$ cat config.mk
export PLATFORM = ihp-sg13g2
export DESIGN_NAME = seg_scan_decoder
export DESIGN_NICKNAME = d
export VERILOG_FILES = /design/src/rtl/seg_scan_decoder.sv
export SDC_FILE = /design/constraint.sdc
export NUM_CORES = 1
export LEC_CHECK = 0
export ABC_AREA = 1
export CORE_MARGIN = 25
export CORE_UTILIZATION = 38
export DETAILED_ROUTE_END_ITERATION = 6
export DONT_BUFFER_PORTS = 1
export HOLD_SLACK_MARGIN = 0.02
export PLACE_DENSITY_LB_ADDON = 0.1
export SYNTH_ARGS = -nofsm -noshare
export SYNTH_HDL_FRONTEND = slang
export SYNTH_SLANG_ARGS = --single-unit
$ cat constraint.sdc
create_clock -name i_clock -period 1.2 [get_ports i_clock]
set_input_delay 0.06 -clock i_clock [delete_from_list [all_inputs] [get_ports i_clock]]
set_output_delay 0.06 -clock i_clock [all_outputs]
set_load 0.02 [all_outputs]
$ cat src/rtl/seg_scan_decoder.sv
// Multiplexed 7-segment display scanner: settles each strobed digit, decodes it into a
// candidate frame, and publishes the frame only after two identical consecutive frames.
module seg_scan_decoder #(
  parameter int N_DIGITS = 2,
  parameter int SETTLE   = 4
) (
  input  logic                  i_clock,
  input  logic                  i_RSTn,
  input  logic [7:0]            i_SEG,
  input  logic [N_DIGITS-1:0]   i_DIG,
  output logic [4*N_DIGITS-1:0] o_num,
  output logic [N_DIGITS-1:0]   o_DP,
  output logic [N_DIGITS-1:0]   o_bad,
  output logic [7:0]            o_dec,
  output logic                  o_isdec,
  output logic                  o_valid
);

  localparam logic [1:0] ST_IDLE    = 2'd0;
  localparam logic [1:0] ST_SETTLE  = 2'd1;
  localparam logic [1:0] ST_CAPTURE = 2'd2;
  localparam logic [1:0] ST_CHECK   = 2'd3;

  localparam logic [7:0]          SETTLE_C = 8'(SETTLE);
  localparam logic [N_DIGITS-1:0] ZERO_D   = {N_DIGITS{1'b0}};
  localparam logic [N_DIGITS-1:0] FULL_D   = {N_DIGITS{1'b1}};

  // Returns {bad, nibble}; unknown patterns (dash included) decode to 0 and flag bad.
  function automatic logic [4:0] seg_decode(input logic [6:0] seg);
    case (seg)
      7'b1000000: seg_decode = 5'h00;
      7'b1111001: seg_decode = 5'h01;
      7'b0100100: seg_decode = 5'h02;
      7'b0110000: seg_decode = 5'h03;
      7'b0011001: seg_decode = 5'h04;
      7'b0010010: seg_decode = 5'h05;
      7'b0000010: seg_decode = 5'h06;
      7'b1111000: seg_decode = 5'h07;
      7'b0000000: seg_decode = 5'h08;
      7'b0010000: seg_decode = 5'h09;
      7'b0001000: seg_decode = 5'h0A;
      7'b0000011: seg_decode = 5'h0B;
      7'b1000110: seg_decode = 5'h0C;
      7'b0100001: seg_decode = 5'h0D;
      7'b0000110: seg_decode = 5'h0E;
      7'b0001110: seg_decode = 5'h0F;
      default:    seg_decode = 5'h10;
    endcase
  endfunction

  function automatic logic is_onehot(input logic [N_DIGITS-1:0] v);
    is_onehot = (v != ZERO_D) && ((v & (v - 1'b1)) == ZERO_D);
  endfunction

  logic [1:0]            state_q, state_d;
  logic [7:0]            cnt_q, cnt_d;
  logic [N_DIGITS-1:0]   dig_q, dig_d;
  logic [7:0]            seg_q, seg_d;
  logic [N_DIGITS-1:0]   mask_q, mask_d;
  logic                  wait_q, wait_d;
  logic [N_DIGITS-1:0]   last_dig_q, last_dig_d;
  logic [4*N_DIGITS-1:0] cand_num_q, cand_num_d;
  logic [N_DIGITS-1:0]   cand_dp_q, cand_dp_d;
  logic [N_DIGITS-1:0]   cand_bad_q, cand_bad_d;
  logic                  prev_ok_q, prev_ok_d;
  logic [4*N_DIGITS-1:0] prev_num_q, prev_num_d;
  logic [N_DIGITS-1:0]   prev_dp_q, prev_dp_d;
  logic [N_DIGITS-1:0]   prev_bad_q, prev_bad_d;
  logic [4*N_DIGITS-1:0] num_q, num_d;
  logic [N_DIGITS-1:0]   dp_q, dp_d;
  logic [N_DIGITS-1:0]   bad_q, bad_d;
  logic [7:0]            dec_q, dec_d;
  logic                  isdec_q, isdec_d;
  logic                  valid_q, valid_d;

  logic                  dig_ok_s;
  logic [4:0]            decoded_s;
  logic [4*N_DIGITS+3:0] num_pad_s;
  logic [N_DIGITS:0]     bad_pad_s;
  logic [3:0]            d0_s, d1_s;
  logic                  isdec_s;
  logic [7:0]            dec_s;
  logic                  frame_match_s;

  assign dig_ok_s  = is_onehot(i_DIG);
  assign decoded_s = seg_decode(seg_q[6:0]);

  // Zero-padding above the top digit makes digit1 read as 0 when only one digit exists.
  assign num_pad_s     = {4'd0, cand_num_q};
  assign bad_pad_s     = {1'b0, cand_bad_q};
  assign d0_s          = num_pad_s[3:0];
  assign d1_s          = num_pad_s[7:4];
  assign isdec_s       = (d0_s <= 4'd9) && !bad_pad_s[0] && (d1_s <= 4'd9) && !bad_pad_s[1];
  assign dec_s         = isdec_s ? (({4'd0, d1_s} * 8'd10) + {4'd0, d0_s}) : 8'd0;
  assign frame_match_s = prev_ok_q && (cand_num_q == prev_num_q) &&
                         (cand_dp_q == prev_dp_q) && (cand_bad_q == prev_bad_q);

  // Next-state logic for the scan FSM, candidate/previous frames and published outputs.
  always_comb begin
    state_d    = state_q;
    cnt_d      = cnt_q;
    dig_d      = dig_q;
    seg_d      = seg_q;
    mask_d     = mask_q;
    wait_d     = wait_q;
    last_dig_d = last_dig_q;
    cand_num_d = cand_num_q;
    cand_dp_d  = cand_dp_q;
    cand_bad_d = cand_bad_q;
    prev_ok_d  = prev_ok_q;
    prev_num_d = prev_num_q;
    prev_dp_d  = prev_dp_q;
    prev_bad_d = prev_bad_q;
    num_d      = num_q;
    dp_d       = dp_q;
    bad_d      = bad_q;
    dec_d      = dec_q;
    isdec_d    = isdec_q;
    valid_d    = 1'b0;

    if (i_DIG != last_dig_q) begin
      wait_d = 1'b0;
    end else begin
      wait_d = wait_q;
    end

    case (state_q)
      ST_IDLE: begin
        if (dig_ok_s && !(wait_q && (i_DIG == last_dig_q))) begin
          cnt_d   = 8'd1;
          dig_d   = i_DIG;
          seg_d   = i_SEG;
          state_d = (SETTLE_C == 8'd1) ? ST_CAPTURE : ST_SETTLE;
        end else begin
          state_d = ST_IDLE;
        end
      end
      ST_SETTLE: begin
        if (!dig_ok_s) begin
          state_d = ST_IDLE;
        end else if ((i_DIG == dig_q) && (i_SEG == seg_q)) begin
          cnt_d   = cnt_q + 8'd1;
          state_d = ((cnt_q + 8'd1) >= SETTLE_C) ? ST_CAPTURE : ST_SETTLE;
        end else begin
          cnt_d   = 8'd1;
          dig_d   = i_DIG;
          seg_d   = i_SEG;
          state_d = (SETTLE_C == 8'd1) ? ST_CAPTURE : ST_SETTLE;
        end
      end
      ST_CAPTURE: begin
        if (!dig_ok_s) begin
          state_d = ST_IDLE;
        end else begin
          for (int k = 0; k < N_DIGITS; k++) begin
            if (dig_q[k]) begin
              cand_num_d[4*k +: 4] = decoded_s[3:0];
              cand_dp_d[k]         = seg_q[7];
              cand_bad_d[k]        = decoded_s[4];
            end else begin
              cand_dp_d[k] = cand_dp_q[k];
            end
          end
          mask_d     = mask_q | dig_q;
          wait_d     = 1'b1;
          last_dig_d = dig_q;
          state_d    = ((mask_q | dig_q) == FULL_D) ? ST_CHECK : ST_IDLE;
        end
      end
      ST_CHECK: begin
        if (frame_match_s) begin
          num_d   = cand_num_q;
          dp_d    = cand_dp_q;
          bad_d   = cand_bad_q;
          dec_d   = dec_s;
          isdec_d = isdec_s;
          valid_d = 1'b1;
        end else begin
          valid_d = 1'b0;
        end
        prev_ok_d  = 1'b1;
        prev_num_d = cand_num_q;
        prev_dp_d  = cand_dp_q;
        prev_bad_d = cand_bad_q;
        mask_d     = ZERO_D;
        state_d    = ST_IDLE;
      end
      default: begin
        state_d = ST_IDLE;
      end
    endcase
  end

  // State registers; reset marks the previous frame invalid so it matches nothing.
  always_ff @(posedge i_clock or negedge i_RSTn) begin
    if (!i_RSTn) begin
      state_q    <= ST_IDLE;
      cnt_q      <= 8'd0;
      dig_q      <= ZERO_D;
      seg_q      <= 8'd0;
      mask_q     <= ZERO_D;
      wait_q     <= 1'b0;
      last_dig_q <= ZERO_D;
      cand_num_q <= {(4*N_DIGITS){1'b0}};
      cand_dp_q  <= ZERO_D;
      cand_bad_q <= ZERO_D;
      prev_ok_q  <= 1'b0;
      prev_num_q <= {(4*N_DIGITS){1'b0}};
      prev_dp_q  <= ZERO_D;
      prev_bad_q <= ZERO_D;
      num_q      <= {(4*N_DIGITS){1'b0}};
      dp_q       <= ZERO_D;
      bad_q      <= ZERO_D;
      dec_q      <= 8'd0;
      isdec_q    <= 1'b0;
      valid_q    <= 1'b0;
    end else begin
      state_q    <= state_d;
      cnt_q      <= cnt_d;
      dig_q      <= dig_d;
      seg_q      <= seg_d;
      mask_q     <= mask_d;
      wait_q     <= wait_d;
      last_dig_q <= last_dig_d;
      cand_num_q <= cand_num_d;
      cand_dp_q  <= cand_dp_d;
      cand_bad_q <= cand_bad_d;
      prev_ok_q  <= prev_ok_d;
      prev_num_q <= prev_num_d;
      prev_dp_q  <= prev_dp_d;
      prev_bad_q <= prev_bad_d;
      num_q      <= num_d;
      dp_q       <= dp_d;
      bad_q      <= bad_d;
      dec_q      <= dec_d;
      isdec_q    <= isdec_d;
      valid_q    <= valid_d;
    end
  end

  assign o_num   = num_q;
  assign o_DP    = dp_q;
  assign o_bad   = bad_q;
  assign o_dec   = dec_q;
  assign o_isdec = isdec_q;
  assign o_valid = valid_q;

endmodule
# ---- Word level (Yosys, flattened, before mapping)
# Index checks and enable logic that the tools add are counted.
dict set report totals {
  reg_bits 72
}
dict set report classes {
  n_addsub 3
  mul 1
  order_cmp 3
  n_eq_ne 30
  n_mux 28
  n_bitwise 2
  n_reduce_logical 26
}
# cell n
set op_table {}
lappend op_table {{case mux 5 bit (16 select lines)} 1}
lappend op_table {{two-way mux 8 bit} 7}
lappend op_table {{case mux 8 bit (2 select lines)} 2}
lappend op_table {{== test 7 bit (second input constant)} 4}
lappend op_table {{== test 7 x 5 -> 1 bit (second input constant)} 3}
lappend op_table {{== test 7 x 6 -> 1 bit (second input constant)} 3}
lappend op_table {{two-way mux 2 bit} 9}
lappend op_table {{== test 8 bit} 2}
lappend op_table {{== test 7 x 2 -> 1 bit (second input constant)} 2}
lappend op_table {{== test 7 x 4 -> 1 bit (second input constant)} 2}
lappend op_table {{logical AND 1 bit} 10}
lappend op_table {{AND reduction 3 bit} 3}
lappend op_table {{adder 8 x 1 -> 8 bit (second input constant)} 1}
lappend op_table {{adder 8 x 4 -> 8 bit} 1}
lappend op_table {{== test 2 bit} 4}
lappend op_table {{greater-or-equal comparator 8 x 3 -> 1 bit (second input constant)} 1}
lappend op_table {{less-or-equal comparator 4 bit (second input constant)} 2}
lappend op_table {{!= test 2 bit (second input constant)} 4}
lappend op_table {{case mux 2 bit (2 select lines)} 2}
lappend op_table {{case mux 2 bit (4 select lines)} 1}
lappend op_table {{== test 7 x 3 -> 1 bit (second input constant)} 1}
lappend op_table {{zero test 7 bit} 1}
lappend op_table {{multiplier 4 x 3 -> 7 bit (second input constant)} 1}
lappend op_table {{== test 2 bit (second input constant)} 3}
lappend op_table {{other kinds (11)} 23}

# ---- Longest topological paths before layout
# Gate-level depths: netlist of the first run.
dict set report logic_depth {
  ltp_word 7
  mapped_depth 12
  mapped_depth_nobuf 12
}

# ---- Worst setup path before layout of the first run
# OpenSTA, ideal clock, no wires.
dict set report synth_path {
  kind {reg2reg}
  start {register seg_q[1]}
  end {register cnt_q[5]}
  arrival_ns 0.947
  t_required_ns 1.083
  path_slack_ns 0.137
  path_stages_with_launch 10
  n_path_buf 1
  synth_period_minus_slack_ns 1.063
  path_cell_list {dfrbpq_1 buf_8 xor2_1 nor3_2 nand3_1 nor3_2 nand2_2 nor2_2 nand2b_1 nand2_1}
}
dict set report synth_via {
  elab_chain_len 5
}
# element line_no
set synth_lines {}
lappend synth_lines {{start, declared} 58} ;# logic [7:0] seg_q, seg_d;
lappend synth_lines {{start signal, assigned} 221} ;# seg_q <= seg_d;
lappend synth_lines {{== test 8 bit} 141} ;# end else if ((i_DIG == dig_q) && (i_SEG == seg_q)) begin
lappend synth_lines {{logical AND 1 bit} 141}
lappend synth_lines {{two-way mux 8 bit} 141}
lappend synth_lines {{two-way mux 8 bit} 139} ;# if (!dig_ok_s) begin
lappend synth_lines {{case mux 8 bit (2 select lines)} 127} ;# case (state_q)
lappend synth_lines {{end signal, assigned} 219} ;# cnt_q <= cnt_d;
lappend synth_lines {{end, declared} 56} ;# logic [7:0] cnt_q, cnt_d;
# No other way between the ends. The select of a mux whose other input is x is not followed.
# A chain may end at the register's enable or synchronous reset.

# ---- Final worst setup path of the first run
# Same ends and word-level chain as after synthesis.

==> results of run 1 <==
## sequential cells by signal (all words and copies together) (netlist names)
name,flops
o_DP,2
prev_bad_q,2
prev_num_q,8
last_dig_q,2
cnt_q,8
state_q,2
cand_bad_q,2
dig_q,2
seg_q,8
wait_q,1
o_isdec,1
cand_dp_q,2
prev_dp_q,2
o_bad,2
o_valid,1
o_dec,7
prev_ok_q,1
mask_q,2
cand_num_q,8
o_num,8
## critical path, stage by stage (launching register included)
cell	delay, ns
dfrbpq_1	0.18
xor2_1	0.12
nor3_2	0.08
nand3_1	0.10
nor3_2	0.18
nand2_2	0.12
nor2_2	0.16
nand2b_1	0.09
nand2_1	0.03
## metrics by stage
step / setup WS (ns) / setup TNS [ns] / hold WS (ns) / util, %
after floorplan: 0.1365 / 0 / 0.1570 / -
after global placement: -0.001677 / -0.001677 / 0.1626 / 39.81
after detailed placement: 0.004133 / 0 / 0.1634 / 39.81
after CTS: 0.007049 / 0 / -0.1598 / 43.13
after global routing: -0.08787 / -1.036 / -0.1957 / 44.92
final: 0.01413 / 0 / -0.1745 / 44.92
## power by group
group	switching, mW	internal [mW]
combinational	0.288	0.219
clock	0.695	1.03
sequential	0.0514	3.27
total	1.03	4.51
## area by class of cell
| cell class | instances | area share, % |
|---|---|---|
| repair buffers | 89 | 10.39 |
| tie cells | 1 | 0.08619 |
| multi-input cells | 348 | 38.81 |
| clock inverters | 9 | 0.5818 |
| inverters | 57 | 3.986 |
| flip-flops and latches | 71 | 41.50 |
| clock buffers | 17 | 4.654 |
## synth_stat cells
cell type and number:
nand3b_1 1, o21ai_1 32, nand2_1 124, inv_1 52, inv_2 3, a21oi_1 26, nor2_1 39, buf_8 10
buf_1 4, nor3_1 11, a221oi_1 2, nor2b_1 7, and2_1 3, nand2b_2 2, nor3_2 4, nand2b_1 14
nand3_1 26, inv_4 2, tielo 1, mux2_1 1, dfrbpq_1 71, a21oi_2 1, buf_4 3, xor2_1 10
nor4_1 3, buf_2 1, a21o_1 2, nor2_2 7, nand2_2 5, xnor2_1 16, nand4_1 8, a22oi_1 4
## cells by family after synthesis
family | count (synthesis)
AND/OR/NAND/NOR | 254
buffers and inverters | 75
flip-flops | 71
AO/OA/AOI/OAI | 67
XOR/XNOR | 26
multiplexers | 1
other | 1
## how the worst min path moves through the flow
stage               slack [ns]       endpoint  startpoint  cells after the start
global placement          0.16       seg_q[4]    i_SEG[4]                      2
CTS                      -0.16       cnt_q[3]      i_RSTn                      0
finish                   -0.17       cnt_q[3]      i_RSTn                      0
global route             -0.20       cnt_q[3]      i_RSTn                      0
detailed placement        0.16       seg_q[4]    i_SEG[4]                      2
floorplan                 0.16  cand_bad_q[0]      i_RSTn                      0
## what timing repair did
item	4_1_cts	5_1_grt
gates resized for setup	1	57
pin swaps	1	27
setup endpoints to repair	3	47
endpoints found under the hold margin	83	71
setup buffers	2	17
## metal layers
metal   part of all wire [%]  GRT usage (%)  vias to the layer above
Metal2                    52          12.40                     1530
Metal1                     -              -                     1827
Metal5                     0              0                        -
Metal4                   2.4              0                        0
Metal3                    46          8.609                       67
==> flow_metrics.tcl, run 1 <==
set metrics [dict create \
    reg2reg_slack_ns 0.01 \
    ff2ff_path_depth 8 \
    finalNetCount 597 \
    crit_path_end_kind "flip-flop" \
    wl_per_cell_um 22.78 \
    drive_gt1_share_pct 17.91 \
    placed_cells 540 \
    yosysTopAreaCell "dfrbpq_1" \
    yosys.area.top_type_share_pct 47.93 \
    die_x_um 188.2 \
    setup_violations 0 \
    grt.total_usage_pct 5.155 \
    antennaDiodeCount 0 \
    syn_nets 507 \
    hold-worst-slack_ns -0.1745 \
    cts_max_level 4 \
    place_area_um2 7463 \
    power.density_nw_per_um2 658.8 \
    grt_pass1_vias 3410 \
    regArea_um2 3495 \
    crit_start "seg_q[1]" \
    via_per_inst 5.784 \
    ios 34 \
    io_buffers 0 \
    synth-seq-cells 71 \
    root_buffer "buf_4" \
    critical_path_class "flip-flop to flip-flop" \
    slew_viol_final 0 \
    mostFrequentLayoutCells "nand2_1, dfrbpq_1, buf_1, inv_1" \
    synth_warnings 1 \
    timing_hold_violations_final 71 \
    timing.rr.end "cnt_q[5]" \
    worst-path-max-fanout 6 \
    hold_buffers 10 \
    clockBufferDepth 2 \
    muxShareOfSynthArea_pct 0.2500 \
    syn_area_um2 7258 \
    total_power_mw 5.548 \
    wl_metal3_um 6193 \
    finalWeightedCongestion 0.4696 \
    cts_sinks 71 \
    cp.arrival_ns 1.41 \
    synth_xor_area_share_pct 5.200 \
    critical_path_required_ns 1.42 \
    core_um2 18750 \
    netlist_instances 495 \
    fp-row-count 36 \
    grt_setup_unrepaired "true" \
    max_cap_viol_count 0 \
    outcome "finished, violations left" \
    drtIter0Drc 203 \
    yosysUniqueCellTypes 32 \
    final_cells 592 \
    synth_compound_area_share_pct 8.798 \
    layout_commonest_cell "nand2_1" \
    cts_tree "built" \
    syn2layout_area_growth_pct 16.02 \
    route.detailed.drc 0 \
    drtPass1Iterations 4 \
    gr-total-overflow 0 \
    yosysSeqAreaShare_pct 47.93 \
    timing.slew.headroom_pct 92.24 \
    numCtsBuffers 17 \
    nFillCells 1168 \
    synth_comb_area_leader "simple AND/OR/NAND/NOR gates" \
    stdcell_area_um2 8421 \
    drt-metal2-wl_um 6965 \
    nWellTaps 0 \
    multiInputGateArea_um2 3268 \
    power.leakage_nw 683.7 \
    initial_core_util_pct 38.71 \
    max_freq_ghz 0.8433 \
    hold_class "input port to async pin" \
    fin_skew_ns 0.005731 \
    antenna_found_initial 0 \
    fin_crit_ns 1.186 \
    violations "hold timing, fanout limit" \
    start_kind "flip-flop" \
    ant_nets 0 \
    routed-via-count 3424 \
    avgSynthCellArea_um2 14.66 \
    r2r-start "seg_q[1]" \
    worstSetupEndpoint "cnt_q[5]" \
    dieHeight_um 188.2 \
    drt_wl_total_um 13480 \
    worst_ir_drop_vdd_v 0.01020 \
    dp_hpwl_um 9741 \
    worst_pin_slew_ns 0.1945 \
    dieArea_um2 35420 \
    grt_max_degree 72 \
    path_clk_slew_ns 0.04 \
    synthTopCellsByArea "dfrbpq_1, nand2_1, o21ai_1, inv_1, nor2_1" \
    wl_metal4_um 325 \
    insertion_delay_ns 0.34 \
    synth-simple-area-share_pct 28.85 \
    grt_pass1_wl_um 21160 \
    fin_crit_sh_pct 98.82 \
    drv_fanout 1 \
]
Power figures use the tool's default switching activity.
==> inputs of run 2 (changes only) <==
- ABC_AREA: 1 -> 0
- GPL_ROUTABILITY_DRIVEN: unset -> 0
==> run 2 against run 1 <==
Compared with the run above: the flow finishes with violations (hold timing, fanout limit, setup timing); sequential share of layout area shrank 2.1 points; power grew 23%; register-to-register slack lost 0.02 ns; sequential power is essentially flat; non-clock buffer count grew 12; routed wire length shrank 2.9%; critical path depth shrank 3; area after synthesis grew 2.5%; fmax shrank 1.9%; first-iteration DRC count shrank 5.9%; largest cell class unchanged; largest power group unchanged; highest routed layer unchanged.
==> flow_metrics.tcl, run 2 <==
set metrics [dict create \
    setup_violations 2 \
    drtPass1Iterations 4 \
    drv_fanout 1 \
    numCtsBuffers 17 \
    cp_slowest_stage_delay_ns 0.24 \
    cts_sinks 71 \
    hold-worst-slack_ns -0.1277 \
    syn2layout_area_growth_pct 19.15 \
    path_cells "xor2_1 -> nor4_2 -> nand4_1 -> nand2b_2 -> mux2_1" \
    yosysTopAreaCell "dfrbpq_1" \
    drtIter0Drc 191 \
    via_per_inst 6.164 \
    crit_path_end_kind "flip-flop" \
    path_clk_slew_ns 0.03 \
    synthTopCellsByArea "dfrbpq_1, mux2_1, o21ai_1, nand2_1, xor2_1" \
    synth-seq-cells 71 \
    netlist_instances 427 \
    violations "hold timing, fanout limit, setup timing" \
    synth_flop_cell "dfrbpq_1" \
    power.leakage_nw 692.4 \
    crit_family "simple AND/OR/NAND/NOR gates" \
    ios 34 \
    clkPwrFrac_pct 41.8 \
    dieHeight_um 189.9 \
    antennaDiodeCount 0 \
    max_cap_viol_count 0 \
    insertion_delay_ns 0.30 \
    grt_setup_unrepaired "true" \
    cp.arrival_ns 1.38 \
    timing.slew.headroom_pct 91.00 \
    max_freq_ghz 0.8270 \
    pre_cts_ws_ns -0.05141 \
    routed-via-count 3162 \
    yosys.area.top_type_share_pct 46.77 \
    swShare_pct 17.20 \
    layout_commonest_cell "dfrbpq_1" \
    stdcell_area_um2 8862 \
    p_sw_mw 1.170 \
    cts_max_level 4 \
    drive_gt1_share_pct 16.57 \
    ant_nets 0 \
    netlist_top_cells_count "dfrbpq_1, o21ai_1, nand2_1" \
    placed_cells 473 \
    drt_wl_total_um 13100 \
    yosysSeqAreaShare_pct 46.77 \
    antenna_found_initial 0 \
    start_kind "flip-flop" \
    critical_path_class "flip-flop to flip-flop" \
    fin_skew_ns 0.01200 \
    gr-total-overflow 0 \
    clockBufferDepth 2 \
    avgSynthCellArea_um2 17.42 \
    io_buffers 0 \
    critical_path_required_ns 1.37 \
    p_int_mw 5.632 \
    route.detailed.drc 0 \
    place_area_um2 7684 \
    nFillCells 1110 \
    dieArea_um2 36060 \
    cts_tree "built" \
    layout_setup_ws_ns -0.009181 \
    grt.total_usage_pct 5.086 \
    hold_class "input port to async pin" \
    outcome "finished, violations left" \
    dp_hpwl_um 9538 \
    worst-path-max-fanout 8 \
    yosysUniqueCellTypes 35 \
    grt_pass1_wl_um 21250 \
    fin_crit_ns 1.209 \
    fp-row-count 36 \
    slowest_stage "nand2b_2" \
    core_um2 18940 \
    syn_area_um2 7437 \
    hold_buffers 10 \
    p_seq_share_pct 48.8 \
    fin_crit_sh_pct 100.8 \
    crit_buf_inv 0 \
    wl_per_cell_um 25.53 \
    mostFrequentLayoutCells "dfrbpq_1, o21ai_1, buf_1, mux2_1, nand2_1" \
    finalNetCount 518 \
    initial_core_util_pct 39.26 \
    nWellTaps 0 \
    final_util_pct 46.78 \
    grt_max_degree 72 \
    syn_nets 439 \
    die_x_um 189.9 \
    final_cells 513 \
    synth_warnings 1 \
    root_buffer "buf_8" \
    yosysMostFrequentCell "dfrbpq_1" \
    timing_hold_violations_final 71 \
    worst_pin_slew_ns 0.2257 \
    worst_ir_drop_vdd_v 0.01361 \
    slew_viol_final 0 \
    power_frac_comb_pct 9.4 \
    grt_pass1_vias 3291 \
    power.density_nw_per_um2 767.6 \
]
==> run 2: final cells by class <==
class	count	area [um2]	share of cell area, %
clock inverters	9	48.99	0.5528
tie cells	1	7.258	0.08190
flip-flops and latches	71	3495	39.43
repair buffers	101	1132	12.78
inverters	15	81.65	0.9214
clock buffers	17	749.3	8.456
multi-input cells	299	3348	37.78
==> run 2: final timing paths <==
check,start,to,slack (ns),cells past startpoint
min in group i_clock,i_DIG[0],state_q[0],0.06,4
hold / removal,i_RSTn,last_dig_q[1],-0.13,0
max in group asynchronous,i_RSTn,seg_q[6],1.27,0
setup / recovery,seg_q[5],cnt_q[0],-0.009,5
setup reg to reg,seg_q[5],cnt_q[0],-0.009,5
hold reg to reg,prev_ok_q,prev_ok_q,0.28,1
==> run 2: stage by stage <==
step           total power, mW  TNS [ns]
3_3_place_gp             3.856   -0.3128
2_1_floorplan            3.726         0
5_1_grt                  7.036    -1.720
3_5_place_dp             3.859   -0.4367
6_report                 6.802  -0.01170
4_1_cts                  6.769  -0.01968
==> run 2: kinds of logic after synthesis <==
kind of cell,after synthesis,share of synthesized area (%)
other,1,0.09759
DFF,71,46.77
and+or+nand+nor,145,17.98
muxes,38,9.271
buffers and inverters,56,8.832
xor gates and xnor gates,30,5.855
AOI/OAI and AO/OA,86,11.19
==> run 2: repair_timing <==
| item | in CTS | in global routing |
|---|---|---|
| hold endpoints to repair | 82 | 71 |
| endpoints found under the setup margin | 19 | 36 |
| pin swaps | 7 | 21 |
| gates resized for setup | 9 | 34 |
| setup buffers | 0 | 5 |
==> run 2: power by group through the flow <==
stage	Sequential [mW]	Clock [mW]	Combinational, mW
after floorplan	3.32	0	0.409
after detailed placement	3.33	0	0.531
after global routing	3.32	3.00	0.712
final	3.32	2.84	0.641
after global placement	3.33	0	0.528
after CTS	3.30	2.90	0.563
==> run 2: layer usage <==
layer / routed length [um] / GRT usage, %
Metal5: 0 / 0
Metal4: 105 / 0
Metal3: 5716 / 7.982
Metal2: 7273 / 12.90
==> inputs of run 3 (changes only) <==
- CORE_ASPECT_RATIO: unset -> 0.6
==> run 3 against run 2 <==
Compared with the run above: the run ends with fanout limit, setup timing unresolved; clock skew down 0.0064 ns; power grew 1.6%; die area grew 1.3%; global-route usage increased by 0.40 points; cell count grew 3.1%; worst setup slack worse by 0.16 ns; register-to-register slack lost 0.16 ns; clock power hardly changed; worst hold slack better by 0.23 ns; combinational power grew 17%; sequential share of layout area fell by 1.0 points; routed wire length is 13% higher; critical endpoint is now o_num[0].
==> flow_metrics.tcl, run 3 (synthesis gave the netlist of run 2 again) <==
set metrics [dict create \
    die_x_um 230.6 \
    violations "fanout limit, setup timing" \
    drt-metal2-wl_um 6941 \
    grt.total_usage_pct 5.491 \
    drtPass1Iterations 4 \
    wl_metal4_um 97 \
    crit_path_end_kind "flip-flop" \
    grt_pass1_wl_um 22750 \
    power.density_nw_per_um2 761.5 \
    crit_start "cand_dp_q[0]" \
    grt_pass1_vias 3423 \
    layout_setup_ws_ns -0.1717 \
    grt_setup_unrepaired "true" \
    hp-start "i_DIG[0]" \
    routed-via-count 3199 \
    drive_gt1_share_pct 17.20 \
    dieHeight_um 158.4 \
    worstSetupEndpoint "o_num[0]" \
    ant_nets 0 \
    ff2ff_path_depth 8 \
    io_buffers 0 \
    root_buffer "buf_8" \
    numCtsBuffers 17 \
    fin_crit_ns 1.372 \
    worst-path-max-fanout 8 \
    antennaDiodeCount 0 \
    via_per_inst 6.047 \
    cts_tree "built" \
    wl_metal3_um 7782 \
    mostFrequentLayoutCells "dfrbpq_1, buf_1, o21ai_1, mux2_1, nand2_1" \
    setup_violations 44 \
    insertion_delay_ns 0.30 \
    cts_sinks 71 \
    power.leakage_nw 685.2 \
    ios 34 \
    drtIter0Drc 134 \
    critical_path_class "flip-flop to flip-flop" \
    cp.arrival_ns 1.55 \
    grt_max_degree 72 \
    drt_wl_total_um 14820 \
    worst_pin_slew_ns 0.4910 \
    fp-row-count 28 \
    drv_fanout 3 \
    gr-total-overflow 0 \
    outcome "finished, violations left" \
    cts_max_level 4 \
    timing_hold_violations_final 0 \
    antenna_found_initial 0 \
    critical_path_required_ns 1.38 \
    fin_skew_ns 0.005612 \
    route.detailed.drc 0 \
    fin_crit_sh_pct 114.3 \
    r2r-start "cand_dp_q[0]" \
    clockBufferDepth 2 \
    setup_tns_ns -3.881 \
    path_clk_slew_ns 0.03 \
    whs_path_depth 5 \
    max_cap_viol_count 0 \
    start_kind "flip-flop" \
    syn2layout_area_growth_pct 22.08 \
    max_freq_ghz 0.7290 \
    finalNetCount 534 \
    dieArea_um2 36520 \
    worst_ir_drop_vdd_v 0.008378 \
    layout_commonest_cell "dfrbpq_1" \
    core_um2 19050 \
    timing.rr.end "o_num[0]" \
    hold_class "input port to flip-flop" \
    dp_hpwl_um 10410 \
    reg2reg_slack_ns -0.17 \
    slew_viol_final 0 \
    wl_per_cell_um 28.02 \
    placed_cells 469 \
    nWellTaps 0 \
    final_cells 529 \
    timing.slew.headroom_pct 80.42 \
    initial_core_util_pct 39.04 \
]
==> run 3: cell types whose count changed in the layout (fill, tap and decap cells not counted), moves of 2 or more <==
cell,previous run,this run
dfrbpq_2,9,6
dfrbpq_1,62,65
nand2_1,37,35
buf_4,5,7
nor2_2,4,2
nor2_1,14,16
buf_8,13,15
nand2_2,4,6
buf_1,52,61
==> run 3: layout make-up <==
class	instances	area [um2]
fillers	1120	9972
flip-flops and latches	71	3489
multi-input cells	299	3358
repair buffers	117	1344
clock buffers	17	749.3
inverters	15	81.65
clock inverters	9	48.99
tie cells	1	7.258
==> run 3: worst min-delay path by stage <==
stage                     to  slack [ns]
2_1_floorplan  cand_bad_q[0]        0.16
3_3_place_gp        dig_q[0]        0.19
5_1_grt           state_q[0]        0.15
3_5_place_dp        seg_q[6]        0.19
4_1_cts             o_num[1]       -0.08
6_report          state_q[0]        0.10
==> run 3: critical path: stages (launching register included) <==
cell and delay, ns:
dfrbpq_1 0.18, xor2_1 0.12, nor4_2 0.16, nand4_1 0.15, buf_2 0.12, nor3_2 0.16, buf_8 0.14, buf_1 0.08
mux2_1 0.15
==> run 3: timing repair <==
action	CTS	global route
setup buffers	6	18
cloned	0	0
endpoints found under the setup margin	48	52
pin swaps	18	19
hold endpoints to repair	83	59
hold buffers	10	2
resized for setup	22	31
==> run 3: per-stage QoR <==
step                      utilization, %  hold WS, ns  setup slack [ns]  instance area, um2  power [mW]
final                              47.66       0.1026           -0.1717                9079       6.913
after global routing               47.66       0.1541           -0.2345                9079       7.147
after CTS                          45.69     -0.08140           -0.1340                8704       6.821
after detailed placement           39.89       0.1933           -0.2057                7599       3.847
after global placement             39.89       0.1918           -0.1038                7599       3.848
after floorplan                        -       0.1570          0.001231                7437       3.726
==> run 3: metal layers <==
layer,vias to the layer above,track usage [%],share of wire [%]
Metal5,-,0,0
Metal4,0,0,0.65
Metal3,28,10.37,53
Metal2,1460,11.72,47
Metal1,1711,-,-
==> run 3: power by group <==
| part | total, mW | switching [mW] | internal [mW] |
|---|---|---|---|
| Combinational | 0.750 | 0.363 | 0.387 |
| Sequential | 3.30 | 0.0321 | 3.27 |
| Clock | 2.86 | 0.845 | 2.01 |
| Total | 6.91 | 1.24 | 5.67 |
